File: config.mk
export PLATFORM = ihp-sg13g2
export DESIGN_NAME = id_pipe_stage
export DESIGN_NICKNAME = d
export VERILOG_FILES = /design/src/rtl/id_pkg.sv /design/src/rtl/id_scoreboard.sv /design/src/rtl/id_pipe_stage.sv
export SDC_FILE = /design/constraint.sdc
export NUM_CORES = 1
export LEC_CHECK = 0
export BUFFER_PORTS_ARGS = -buffer_cell sg13g2_buf_2
export CAP_MARGIN = 10
export CORE_UTILIZATION = 30
export CTS_BUF_LIST = sg13g2_buf_8
export DETAILED_ROUTE_END_ITERATION = 10
export PLACE_DENSITY = 0.55
export SYNTH_ARGS = -nofsm -noshare
export SYNTH_HDL_FRONTEND = slang
export SYNTH_SLANG_ARGS = --single-unit
File: constraint.sdc
create_clock -name clk -period 0.94 [get_ports clk]
set_input_delay 0.188 -clock clk [delete_from_list [all_inputs] [get_ports clk]]
set_output_delay 0.188 -clock clk [all_outputs]
set_load 0.01 [all_outputs]
File: src/rtl/id_pkg.sv
// Shared decode definitions for the MAS16 id_pipe_stage: opcodes, selType encodings and the decode bundle.
// The bundle's field widths follow ID_REG_AW / ID_IMM_W, which are also the stage's default parameters.
package id_pkg;

  localparam int ID_REG_AW = 2;
  localparam int ID_IMM_W  = 8;

  localparam logic [3:0] OP_ADC = 4'h0;
  localparam logic [3:0] OP_LD  = 4'h8;
  localparam logic [3:0] OP_ST  = 4'h9;
  localparam logic [3:0] OP_SET = 4'hA;
  localparam logic [3:0] OP_LTC = 4'hD;
  localparam logic [3:0] OP_CBZ = 4'hE;
  localparam logic [3:0] OP_JMP = 4'hF;

  typedef enum logic [1:0] {
    SEL_ARITH = 2'd0,
    SEL_LOGIC = 2'd1,
    SEL_MEM   = 2'd2,
    SEL_CTRL  = 2'd3
  } sel_type_e;

  typedef struct packed {
    logic [ID_REG_AW-1:0] rd;
    logic [ID_REG_AW-1:0] ra;
    logic [ID_REG_AW-1:0] rb;
    logic [ID_IMM_W-1:0]  c;
    sel_type_e            sel_type;
    logic [1:0]           sel_op;
    logic                 sel_b;
    logic                 jsel;
    logic                 memwen;
    logic                 rfen;
  } decode_t;

  // Second operand comes from the immediate rather than rb for these opcodes.
  function automatic logic uses_imm(input logic [3:0] op);
    return op inside {OP_ADC, OP_LD, OP_ST, OP_SET, OP_LTC, OP_CBZ, OP_JMP};
  endfunction

  function automatic logic writes_rf(input logic [3:0] op);
    return !(op inside {OP_ST, OP_CBZ, OP_JMP});
  endfunction

  function automatic logic reads_ra(input logic [3:0] op);
    return !(op inside {OP_SET, OP_JMP});
  endfunction

endpackage

File: src/rtl/id_scoreboard.sv
// Pending-writeback scoreboard: one busy bit per register, set at issue and cleared at writeback.
// A set and a clear of the same register in one cycle leave the bit set.
module id_scoreboard #(
  parameter int REG_AW = 2
) (
  input  logic                 clk,
  input  logic                 rst,
  input  logic                 set_en,
  input  logic [REG_AW-1:0]    set_idx,
  input  logic                 clr_en,
  input  logic [REG_AW-1:0]    clr_idx,
  output logic [2**REG_AW-1:0] busy
);

  localparam int NREG = 2**REG_AW;

  logic [NREG-1:0] busy_next;

  always_comb begin
    busy_next = busy;
    for (int i = 0; i < NREG; i++) begin
      if (set_en && (set_idx == REG_AW'(i))) begin
        busy_next[i] = 1'b1;
      end else if (clr_en && (clr_idx == REG_AW'(i))) begin
        busy_next[i] = 1'b0;
      end
    end
  end

  always_ff @(posedge clk) begin
    if (rst) begin
      busy <= '0;
    end else begin
      busy <= busy_next;
    end
  end

endmodule

File: src/rtl/id_pipe_stage.sv
// Registered MAS16 instruction-decode stage with valid/ready handshake and flush.
// Define ID_SCOREBOARD_EN to build the RAW/WAW scoreboard; otherwise the wb_* ports are ignored.
module id_pipe_stage
  import id_pkg::*;
#(
  parameter int INSTR_W = 16,
  parameter int OPC_W   = 4,
  parameter int REG_AW  = ID_REG_AW,
  parameter int IMM_W   = ID_IMM_W
) (
  input  logic               clk,
  input  logic               rst,
  input  logic               in_valid,
  output logic               in_ready,
  input  logic [INSTR_W-1:0] instr,
  input  logic               flush,
  output logic               out_valid,
  input  logic               out_ready,
  output logic [REG_AW-1:0]  rd,
  output logic [REG_AW-1:0]  ra,
  output logic [REG_AW-1:0]  rb,
  output logic [IMM_W-1:0]   c,
  output logic [1:0]         selType,
  output logic [1:0]         selOp,
  output logic               selB,
  output logic               jsel,
  output logic               memwen,
  output logic               rfen,
  input  logic               wb_valid,
  input  logic [REG_AW-1:0]  wb_rd,
  inout  wire                dvdd,
  inout  wire                dgnd
);

  localparam int RD_LSB = INSTR_W - OPC_W - REG_AW;
  localparam int RA_LSB = RD_LSB - REG_AW;

  logic [3:0] op;
  decode_t    dec;
  decode_t    held;
  logic       held_valid;
  logic       hazard;
  logic       accept;
  logic       issue;

  always_comb begin
    op           = instr[INSTR_W-1 -: 4];
    dec          = '0;
    dec.rd       = instr[RD_LSB +: REG_AW];
    dec.ra       = instr[RA_LSB +: REG_AW];
    dec.rb       = instr[REG_AW-1:0];
    dec.c        = instr[IMM_W-1:0];
    dec.sel_type = sel_type_e'(op[3:2]);
    dec.sel_op   = op[1:0];
    dec.sel_b    = uses_imm(op);
    dec.memwen   = (op == OP_ST);
    dec.rfen     = writes_rf(op);
    dec.jsel     = (op == OP_JMP);
  end

`ifdef ID_SCOREBOARD_EN
  logic [2**REG_AW-1:0] sb_busy;
  logic [2**REG_AW-1:0] busy;

  id_scoreboard #(
    .REG_AW (REG_AW)
  ) u_scoreboard (
    .clk     (clk),
    .rst     (rst),
    .set_en  (issue && held.rfen),
    .set_idx (held.rd),
    .clr_en  (wb_valid),
    .clr_idx (wb_rd),
    .busy    (sb_busy)
  );

  // The held, not-yet-issued destination counts as busy so WAW/RAW cannot slip past it.
  always_comb begin
    busy = sb_busy;
    if (held_valid && held.rfen) begin
      busy[held.rd] = 1'b1;
    end
    hazard = (reads_ra(op) && busy[dec.ra])
          || (!dec.sel_b && busy[dec.rb])
          || (dec.rfen && busy[dec.rd]);
  end
`else
  logic unused_wb;
  assign hazard    = 1'b0;
  assign unused_wb = &{1'b0, wb_valid, wb_rd};
`endif

  logic unused_supply;
  assign unused_supply = &{1'b0, dvdd, dgnd};

  assign in_ready = !rst && !flush && !hazard && (!held_valid || out_ready);
  assign accept   = in_valid && in_ready;
  assign issue    = held_valid && out_ready && !flush;

  // Accept can replace an instruction issuing in the same cycle; flush always wins.
  always_ff @(posedge clk) begin
    if (rst) begin
      held_valid <= 1'b0;
      held       <= '0;
    end else if (flush) begin
      held_valid <= 1'b0;
    end else if (accept) begin
      held_valid <= 1'b1;
      held       <= dec;
    end else if (issue) begin
      held_valid <= 1'b0;
    end
  end

  assign out_valid = held_valid;
  assign rd        = held.rd;
  assign ra        = held.ra;
  assign rb        = held.rb;
  assign c         = held.c;
  assign selType   = held.sel_type;
  assign selOp     = held.sel_op;
  assign selB      = held.sel_b;
  assign jsel      = held.jsel;
  assign memwen    = held.memwen;
  assign rfen      = held.rfen;

endmodule

-- After elaboration in Yosys (flattened, before gate mapping)
Cells that the tools add are included.
- logic and storage cells: 36
- latch bits: 0
- register bits: 23
- input port bits: 24
- output and inout bits: 26
- RAM bits: 0
- memories kept: 0
- memory bits (read-only): 0
- div/mod/pow operators: 0
- add/subtract/negate cells: 0
- bitwise logic cells: 1
- shifts and indexed selects: 0
- magnitude comparators: 0
- equal/unequal tests: 6
- reduce and logical (&&, ||, !) cells: 16
- mux-type cells: 2
- multiply operators: 0
- operator list (operator ; number):
    equality test 4 bit (second input constant) ; 6
    nonzero test 7 bit ; 1
    logical AND 1 bit ; 5
    logical NOT 1 bit ; 4
    logical NOT 4 bit ; 1
    nonzero test 3 bit ; 1
    2-to-1 mux 1 bit ; 2
    AND reduction 2 bit ; 1
    nonzero test 2 bit ; 1
    OR reduction 2 bit ; 1
    logical OR 1 bit ; 1
    NOT 1 bit ; 1

-- Longest topological paths before layout
Gate-level depths: netlist of run 1.
- word-level depth: 5
- gate-level depth with buffers: 5
- mapped depth without buffers: 4

-- Worst setup path before layout of run 1
Ideal clock, no wire load.
- path type: reg2reg
- start point: register held_valid (netlist: out_valid)
- end point: register held (netlist bit memwen)
- slack: -0.030 ns
- data arrival time: 0.845 ns
- data required time: 0.815 ns
- path buffers: 0
- cell stages (with the launch flop): 5
- setup time: 0.125 ns
- clock period less this slack: 0.970 ns
- path through: dfrbpq_1 nor2b_2 nor4_2 mux2_2 nor2_1
- word-level cells in the longest chain between the ends: 5
- ends and longest elaborated chain (what ; RTL line ; text):
    from (decl) ; id_pipe_stage.sv:41 ; logic held_valid;
    from (signal assigned) ; id_pipe_stage.sv:103 ; held_valid <= 1'b0;
    from (signal assigned) ; id_pipe_stage.sv:106 ; held_valid <= 1'b0;
    from (signal assigned) ; id_pipe_stage.sv:108 ; held_valid <= 1'b1;
    logical NOT 1 bit ; id_pipe_stage.sv:96 ; assign in_ready = !rst && !flush && !hazard && (!held_valid || out_ready);
    logical OR 1 bit ; id_pipe_stage.sv:96 ;
    logical AND 1 bit ; id_pipe_stage.sv:96 ;
    logical AND 1 bit ; id_pipe_stage.sv:97 ; assign accept = in_valid && in_ready;
    AND reduction 2 bit (no source line) ; -- ;
    to (signal assigned) ; id_pipe_stage.sv:104 ; held <= '0;
    to (signal assigned) ; id_pipe_stage.sv:109 ; held <= dec;
    to (decl) ; id_pipe_stage.sv:40 ; decode_t held;
Every way passes these cells.
A chain may end at the register's enable or synchronous reset.

-- Worst setup path in the final report of run 1
Same ends and word-level chain as after synthesis.

==> results of run 1 <==
-- flip-flops by register name (all words and copies together) (netlist names) --
register,flops
c,7
jsel,1
memwen,1
out_valid,1
ra,2
rb,1
rd,2
rfen,1
selB,1
selOp,2
selType,2
-- layout make-up --
type	instances	area [um^2]	share of cell area, %
sequential	21	1030	38.6
clock buffer	5	118	4.42
multi-input combinational	70	735	27.5
inverter	6	32.7	1.22
tie	21	152	5.71
timing repair buffer	56	584	21.9
clock inverter	3	16.3	0.612
-- cell usage after synthesis --
master,n
nor2_1,3
nand2_1,24
inv_1,6
nand3_1,2
buf_1,6
nand3b_1,1
a21oi_2,10
tiehi,1
a21oi_1,8
buf_8,1
nor4_2,1
nor2b_2,1
o21ai_1,1
nand4_1,1
a221oi_1,1
dfrbpq_1,21
nor3_1,1
nand2_2,10
nor2b_1,3
or3_1,1
mux2_1,1
mux2_2,1
-- power by group through the flow --
stage / Combinational [mW] / Sequential, mW / Clock (mW)
floorplan: 0.0685 / 1.27 / 0
global placement: 0.155 / 1.26 / 0
detailed placement: 0.160 / 1.27 / 0
CTS: 0.161 / 1.26 / 0.654
global route: 0.192 / 1.26 / 0.691
finish: 0.173 / 1.26 / 0.635
-- logic make-up after synthesis --
group	after synthesis	synth area share [%]
AND/OR/NAND/NOR	48	23.3
flip-flops	21	55.8
AO/OA/AOI/OAI	20	13.1
buffers and inverters	13	5.41
multiplexers	2	2.06
other	1	0.393
-- worst max-delay path, delay by kind of cell (launching register included) --
| kind | cells | cell delay (ns) |
|---|---|---|
| buf+inv | 1 | 0.12 |
| flops | 1 | 0.18 |
| mux | 1 | 0.18 |
| simple gates | 3 | 0.32 |
-- per-stage QoR --
stage               instance area (um^2)  worst slack, ns
floorplan                           1990          -0.0235
global placement                    2450           0.0143
detailed placement                  2450          -0.0269
CTS                                 2590          0.00909
global route                        2670          -0.0209
finish                              2670           0.0201
-- path summary, 6_finish.rpt --
path              cells after the start  startpoint      to
setup reg to reg                      5   out_valid  memwen
setup / recovery                      5   out_valid  memwen
hold / removal                        3    instr[8]   ra[0]
hold reg to reg                       2        jsel    jsel
-- routing by layer --
metal	routed length [um]	GRT usage [%]	part of all wire (%)	up-vias
Metal1	-	-	-	489
Metal4	33	0	0.80	0
Metal2	2080	10.7	51	369
Metal3	1990	7.74	48	8
Metal5	0	0	0	-
-- timing repair --
action | in CTS | in global routing
endpoints found under the setup margin | 2 | 16
cloned | 0 | 0
setup buffers | 0 | 2
resized for setup | 1 | 11
pin swaps | 0 | 1
hold endpoints to repair | 0 | 0
==> qor.yml, run 1 <==
grt:
  grt_start_max_net_pins: 9
  grt_pass1_wl_um: 6170
  antenna_found_initial: 0
  grt.total_usage_pct: 4.52
  grt_pass1_vias: 944
  overflow: 0
synth:
  syn_area_mm2: 0.00185
  synth_cell_types: 22
  synth_largest_type_area_fraction_pct: 55.8
  netlist_instances: 105
  postSynthAreaPerCell_um2: 17.6
  yosysWarnings: 1
  synth_area_leaders: "dfrbpq_1 56%, nand2_1 9.4%, a21oi_2 7.9%, nand2_2 5.9%, a21oi_1 3.9%"
  yosysTopAreaCell: "dfrbpq_1"
  ys_seq_elements: 21
  synth_seq_area_share_pct: 55.8
die:
  die_h_um: 113
  rows: 20
  coreArea_mm2: 0.00588
  die-area_mm2: 0.0129
  num_tap_cells: 0
  chipWidth_um: 113
  ios: 50
  initial_utilization_pct: 31.4
cts:
  clockBufferDepth: 2
  cts.htree.levels: 2
  clk_latency_ns: 0.14
  cts_buffers: 5
  cts_tree: "built"
  hold_buffers: 0
  cts.clk_slew.worst_paths_ns: 0.03
  cts_sinks: 21
  cts-root-buf: "buf_8"
sta:
  skew_ns: 0.00240
  fmax_mhz: 1090
  setup-tns-final_ns: 0
  min_period_over_period_pct: 97.9
  worst_pin_slew_ns: 0.257
  slew_viol_final: 0
  post-route-min-period_ns: 0.920
  setup_viol: 0
  drv_fanout: 0
  whs_ns: 0.217
  rsz0062_at_grt: "yes"
  finalHoldViolCount: 0
  untimed_endpoints: 2
  relSlewSlack_pct: 89.8
power_and_ir_drop:
  sw_frac_of_total_pct: 16.1
  switchingPower_mw: 0.333
  power_frac_seq_pct: 60.8
  total_power_mw: 2.06
  clockPowerShare_pct: 30.8
  combPwrFrac_pct: 8.4
  ir_drop_uv: 5380
  power_density_mw_per_mm2: 773
  power.internal_mw: 1.73
  leakage_nw: 214
drt:
  via_count: 866
  dr.pass1.iters: 4
  route.detailed.drc: 0
  antenna_left: 0
  via_per_inst: 4.76
  drtIter0Drc: 35
  wire_per_inst_um: 22.6
  routed_wl_um: 4110
layout:
  final_util_pct: 45.4
  num-nets-final: 207
  fillers: 375
  drive_gt1_share_pct: 46.7
  area_growth_syn_to_layout_pct: 44.6
  mostFrequentLayoutCell: "buf_2"
  diodes: 0
  instances_no_fill: 182
  mostFrequentLayoutCells: "44 x buf_2, 21 x nand2_1, 21 x tiehi"
setup_path:
  crit_fanout: 7
  worstSetupEndpointType: "flop"
  start_kind: "flop"
  worstPathCellList: "nor2b_2 -> nor4_2 -> buf_8 -> mux2_2 -> nor2_2"
  worstPathArrival_ns: 0.94
  rrSetupSlack_ns: 0.02
  slowest_delay_ns: 0.18
  worstPathRequired_ns: 0.96
  crit_slowest_cell: "dfrbpq_2"
  crit_type: "flop to flop"
place:
  dp_cells: 172
  dp.final_hpwl_um: 3260
  placement.io_buffers: 44
  place.gp.congestion: 0.528
run_status:
  outcome: "complete, no violations"
run:
  max_cap_viol_count: 0
hold_path:
  hp-class: "primary input to flop"
(Power assumes the default switching activity.)
==> run 2, diff against run 1 <==
==> constraint.sdc (replaced) <==
create_clock -name clk -period 0.94 [get_ports clk]
set_input_delay 0.047 -clock clk [delete_from_list [all_inputs] [get_ports clk]]
set_output_delay 0.047 -clock clk [all_outputs]
set_load 0.01 [all_outputs]
==> run 2 against run 1 <==
  * Critical path depth is the same
  * First-iteration DRC count up 37%
  * Final cell count shrank 1.1%
  * Critical endpoint unchanged
  * Largest power group unchanged
==> qor.yml, run 2 (synthesis results as in run 1) <==
sta:
  rsz0062_at_grt: "no"
  drv_fanout: 0
  skew_ns: 0.00205
  slew_viol_final: 0
  fmax_mhz: 1100
  relSlewSlack_pct: 89.7
  min_period_over_period_pct: 96.7
  worst_pin_slew_ns: 0.259
  post-route-min-period_ns: 0.909
  untimed_endpoints: 2
  finalHoldViolCount: 0
  setup_viol: 0
  whs_ns: 0.0750
layout:
  largest_register_ffs: 7
  fillers: 364
  drive_gt1_share_pct: 44.4
  instances_no_fill: 180
  multi_input_area_um2: 713
  mostFrequentLayoutCells: "44 x buf_2, 23 x nand2_1, 21 x tiehi"
  area_growth_syn_to_layout_pct: 42.2
  seq_area_mm2: 0.00103
  fin_area_mm2: 0.00262
  mostFrequentLayoutCell: "buf_2"
  num-nets-final: 205
  diodes: 0
cts:
  clk_latency_ns: 0.14
  cts_tree: "built"
  clockBufferDepth: 2
  cts.clk_slew.worst_paths_ns: 0.03
  cts_buffers: 5
  cts-root-buf: "buf_8"
  cts_sinks: 21
  hold_buffers: 0
  cts.htree.levels: 2
power_and_ir_drop:
  switchingPower_mw: 0.333
  clockPowerShare_pct: 31.0
  leakage_nw: 218
  power_density_mw_per_mm2: 785
  ir_drop_uv: 5310
  power_frac_seq_pct: 60.9
  combPwrFrac_pct: 8.0
  power.internal_mw: 1.73
  sw_frac_of_total_pct: 16.1
  total_power_mw: 2.06
setup_path:
  r2r-start: "out_valid"
  r2r_end: "memwen"
  cp-startpoint: "out_valid"
  start_kind: "flop"
  worstPathArrival_ns: 0.92
  worstPathRequired_ns: 0.95
  crit_fanout: 7
  crit_type: "flop to flop"
  cp-endpoint: "memwen"
  rrSetupSlack_ns: 0.03
  reg2reg_depth: 5
  worstSetupEndpointType: "flop"
hold_path:
  hp-class: "primary input to flop"
die:
  die-area_mm2: 0.0129
  ios: 50
  chipWidth_um: 113
  rows: 20
  coreArea_mm2: 0.00588
  initial_utilization_pct: 31.4
  die_h_um: 113
  num_tap_cells: 0
grt:
  grt_pass1_vias: 934
  grt.total_usage_pct: 4.49
  overflow: 0
  grt_pass1_wl_um: 6100
  grt_start_max_net_pins: 9
  antenna_found_initial: 0
drt:
  wire_per_inst_um: 22.1
  dr.pass1.iters: 4
  route.detailed.drc: 0
  antenna_left: 0
  routed_wl_um: 3980
  via_per_inst: 4.85
  via_count: 873
  drtIter0Drc: 48
run_status:
  outcome: "complete, no violations"
place:
  dp.final_hpwl_um: 3200
  dpl_cell_area_mm2: 0.00246
  dp_cells: 171
  place.gp.congestion: 0.527
  placement.io_buffers: 44
run:
  max_cap_viol_count: 0
[run 2: cell types whose count changed in the layout (fill, tap and decap cells not counted)]
| cell | previous run | this run |
|---|---|---|
| buf_1 | 6 | 4 |
| nor2_1 | 2 | 3 |
| buf_8 | 11 | 10 |
| nor2_2 | 1 | 0 |
| nand2_1 | 21 | 23 |
| nand2_2 | 13 | 11 |
| buf_4 | 0 | 1 |
| a21oi_2 | 12 | 10 |
| a21oi_1 | 6 | 8 |
[run 2: final cells by class]
class                           instances  share of cell area (%)
Clock buffer                            5                    4.50
Inverter                                6                    1.24
Clock inverter                          3                   0.622
Timing Repair Buffer                   54                    21.4
Tie cell                               21                    5.81
Sequential cell                        21                    39.3
Multi-Input combinational cell         70                    27.2
[run 2: how the worst min path moves through the flow]
stage	from	end	slack, ns	cells after the start
final	instr[4]	c[4]	0.08	3
after global routing	instr[4]	c[4]	0.07	3
after CTS	instr[5]	c[5]	0.07	3
after detailed placement	instr[0]	rb[0]	0.22	3
after global placement	instr[5]	c[5]	0.22	3
after floorplan	instr[1]	c[1]	0.15	2
[run 2: what timing repair did]
item                                   in CTS  in global routing
setup endpoints to repair                   0                  9
gates resized for setup                     0                  3
endpoints found under the hold margin       0                  0
setup buffers                               0                  1
[run 2: power groups by stage]
stage	clock network, mW	registers, mW	logic [mW]
2_1_floorplan	0	1.27	0.0685
3_3_place_gp	0	1.26	0.159
3_5_place_dp	0	1.27	0.163
4_1_cts	0.655	1.26	0.164
5_1_grt	0.699	1.26	0.183
6_report	0.639	1.25	0.166
[run 2: through the flow]
stage               worst slack, ns  TNS (ns)  utilization, %
CTS                          0.0212         0            44.2
detailed placement           0.0397         0            41.9
floorplan                   -0.0235    -0.134               -
finish                       0.0307         0            44.6
global placement             0.0620         0            41.9
global route               0.000648         0            44.6
[run 2: worst max-delay path: stages (launching register included)]
cell and delay [ns]:
dfrbpq_2 0.18, nor2b_2 0.10, nor4_2 0.13, buf_8 0.13, mux2_2 0.17, nor2_1 0.07
[run 2: metal layers]
layer	wire length (um)	GRT usage (%)	vias to the layer above
Metal1	-	-	481
Metal2	1940	10.2	378
Metal3	2000	8.00	14
Metal4	38	0	0
Metal5	0	0	-
==> run 3, diff against run 2 <==
--- a/config.mk
+++ b/config.mk
@@ -8,9 +8,9 @@
 export BUFFER_PORTS_ARGS = -buffer_cell sg13g2_buf_2
 export CAP_MARGIN = 10
 export CORE_UTILIZATION = 30
-export CTS_BUF_LIST = sg13g2_buf_8
+export CTS_BUF_LIST = sg13g2_buf_4
 export DETAILED_ROUTE_END_ITERATION = 10
-export PLACE_DENSITY = 0.55
+export PLACE_DENSITY = 0.53
 export SYNTH_ARGS = -nofsm -noshare
 export SYNTH_HDL_FRONTEND = slang
 export SYNTH_SLANG_ARGS = --single-unit
==> constraint.sdc (replaced) <==
create_clock -name clk -period 0.95 [get_ports clk]
set_input_delay 0.0475 -clock clk [delete_from_list [all_inputs] [get_ports clk]]
set_output_delay 0.0475 -clock clk [all_outputs]
set_load 0.01 [all_outputs]
==> run 3 against run 2 <==
  * Worst hold slack got worse by 0.046 ns
  * Clock skew is 0.0010 ns lower
  * Total power shrank 13%
  * Maximum frequency up 0.34%
  * Core utilization fell by 1.1 points
  * Register-to-register slack hardly changed
  * Worst setup slack improved by 0.013 ns
  * Die area did not move
  * Wire length down 0.68%
  * Sequential power about the same
  * Non-clock buffer count grew 1
==> qor.yml, run 3 (synthesis results as in run 1) <==
cts:
  cts_sinks: 21
  clockBufferDepth: 2
  cts-root-buf: "buf_4"
  cts.htree.levels: 2
  cts_tree: "built"
  clk_latency_ns: 0.19
  hold_buffers: 0
  cts_buffers: 5
  cts.clk_slew.worst_paths_ns: 0.04
setup_path:
  worstSetupEndpointType: "flop"
  slowest_delay_ns: 0.20
  worstPathCellList: "nor2b_2 -> nor4_2 -> buf_2 -> mux2_2 -> nor2_1"
  worstPathArrival_ns: 0.97
  rrSetupSlack_ns: 0.04
  crit_type: "flop to flop"
  crit_slowest_cell: "mux2_2"
  start_kind: "flop"
  worstPathRequired_ns: 1.02
  crit_fanout: 5
layout:
  drive_gt1_share_pct: 43.6
  fillers: 374
  largest_register_ffs: 7
  diodes: 0
  mostFrequentLayoutCell: "buf_2"
  area_growth_syn_to_layout_pct: 38.6
  num-nets-final: 206
  mostFrequentLayoutCells: "45 x buf_2, 24 x nand2_1, 21 x tiehi"
  final_util_pct: 43.5
power_and_ir_drop:
  leakage_nw: 219
  power_density_mw_per_mm2: 704
  ir_drop_uv: 3110
  total_power_mw: 1.80
sta:
  finalHoldViolCount: 0
  fin_ws_ns: 0.0438
  untimed_endpoints: 2
  post-route-min-period_ns: 0.906
  setup_viol: 0
  drv_fanout: 0
  rsz0062_at_grt: "yes"
  relSlewSlack_pct: 89.6
  min_period_over_period_pct: 95.4
  fmax_mhz: 1100
  worst_pin_slew_ns: 0.262
  whs_ns: 0.0294
  skew_ns: 0.00101
  slew_viol_final: 0
die:
  chipWidth_um: 113
  coreArea_mm2: 0.00588
  ios: 50
  initial_utilization_pct: 31.4
  die_h_um: 113
  die-area_mm2: 0.0129
  rows: 20
  num_tap_cells: 0
drt:
  wire_per_inst_um: 21.8
  dr.pass1.iters: 2
  antenna_left: 0
  routed_wl_um: 3950
  route.detailed.drc: 0
  via_per_inst: 4.75
  drtIter0Drc: 17
  via_count: 860
hold_path:
  hp-class: "primary input to flop"
run_status:
  outcome: "complete, no violations"
place:
  placement.io_buffers: 44
  dp.final_hpwl_um: 3270
  place.gp.congestion: 0.515
  dp_slack_ns: 0.0334
grt:
  antenna_found_initial: 0
  grt_pass1_vias: 970
  grt_start_max_net_pins: 9
  grt.total_usage_pct: 4.43
  grt_pass1_wl_um: 6130
  overflow: 0
run:
  max_cap_viol_count: 0
run 3: changes by cell type in the layout (fill, tap and decap cells not counted):
cell | before | now
buf_1 | 4 | 5
buf_2 | 44 | 45
buf_4 | 1 | 7
buf_8 | 10 | 3
nand2_1 | 23 | 24
nand2_2 | 11 | 10
run 3: worst max-delay path: cells and delay by family, from the launching register on:
family / cells / cell delay, ns
buffers and inverters: 1 / 0.16
flip-flops: 1 / 0.19
multiplexers: 1 / 0.20
AND/OR/NAND/NOR: 3 / 0.24
run 3: what timing repair did:
| item | 4_1_cts | 5_1_grt |
|---|---|---|
| endpoints found under the setup margin | 0 | 15 |
| resized for setup | 0 | 3 |
| setup buffers | 0 | 2 |
| endpoints found under the hold margin | 0 | 0 |
run 3: through the flow:
| stage | setup TNS, ns | std cells | instance area, um^2 |
|---|---|---|---|
| global placement | 0 | 171 | 2430 |
| finish | 0 | 181 | 2560 |
| CTS | 0 | 179 | 2520 |
| floorplan | -0.0262 | 125 | 1990 |
| global route | -0.230 | 181 | 2560 |
| detailed placement | 0 | 171 | 2430 |
run 3: cell type report:
type | count | area [um^2] | area share (%)
Clock buffer | 5 | 72.6 | 2.84
Clock inverter | 3 | 16.3 | 0.638
Inverter | 6 | 32.7 | 1.28
Multi-Input combinational cell | 70 | 709 | 27.7
Sequential cell | 21 | 1030 | 40.3
Tie cell | 21 | 152 | 5.96
Timing Repair Buffer | 55 | 544 | 21.3
run 3: where the power goes:
group	switching, mW	internal (mW)
sequential	0.00866	1.23
clock	0.202	0.203
combinational	0.0843	0.0744
run 3: path summary, 6_finish.rpt:
kind | startpoint | end | depth (start not counted)
max | out_valid | memwen | 5
min | instr[4] | c[4] | 3
max reg2reg | out_valid | memwen | 5
min reg2reg | selType[0] | selType[0] | 2
run 3: routing by layer:
layer   up-vias  wire length (um)  global-route usage [%]
Metal2      366              1930                    9.60
Metal4        0                15                       0
Metal3        4              2010                    8.23
Metal1      490                 -                       -
Metal5        -                 0                       0
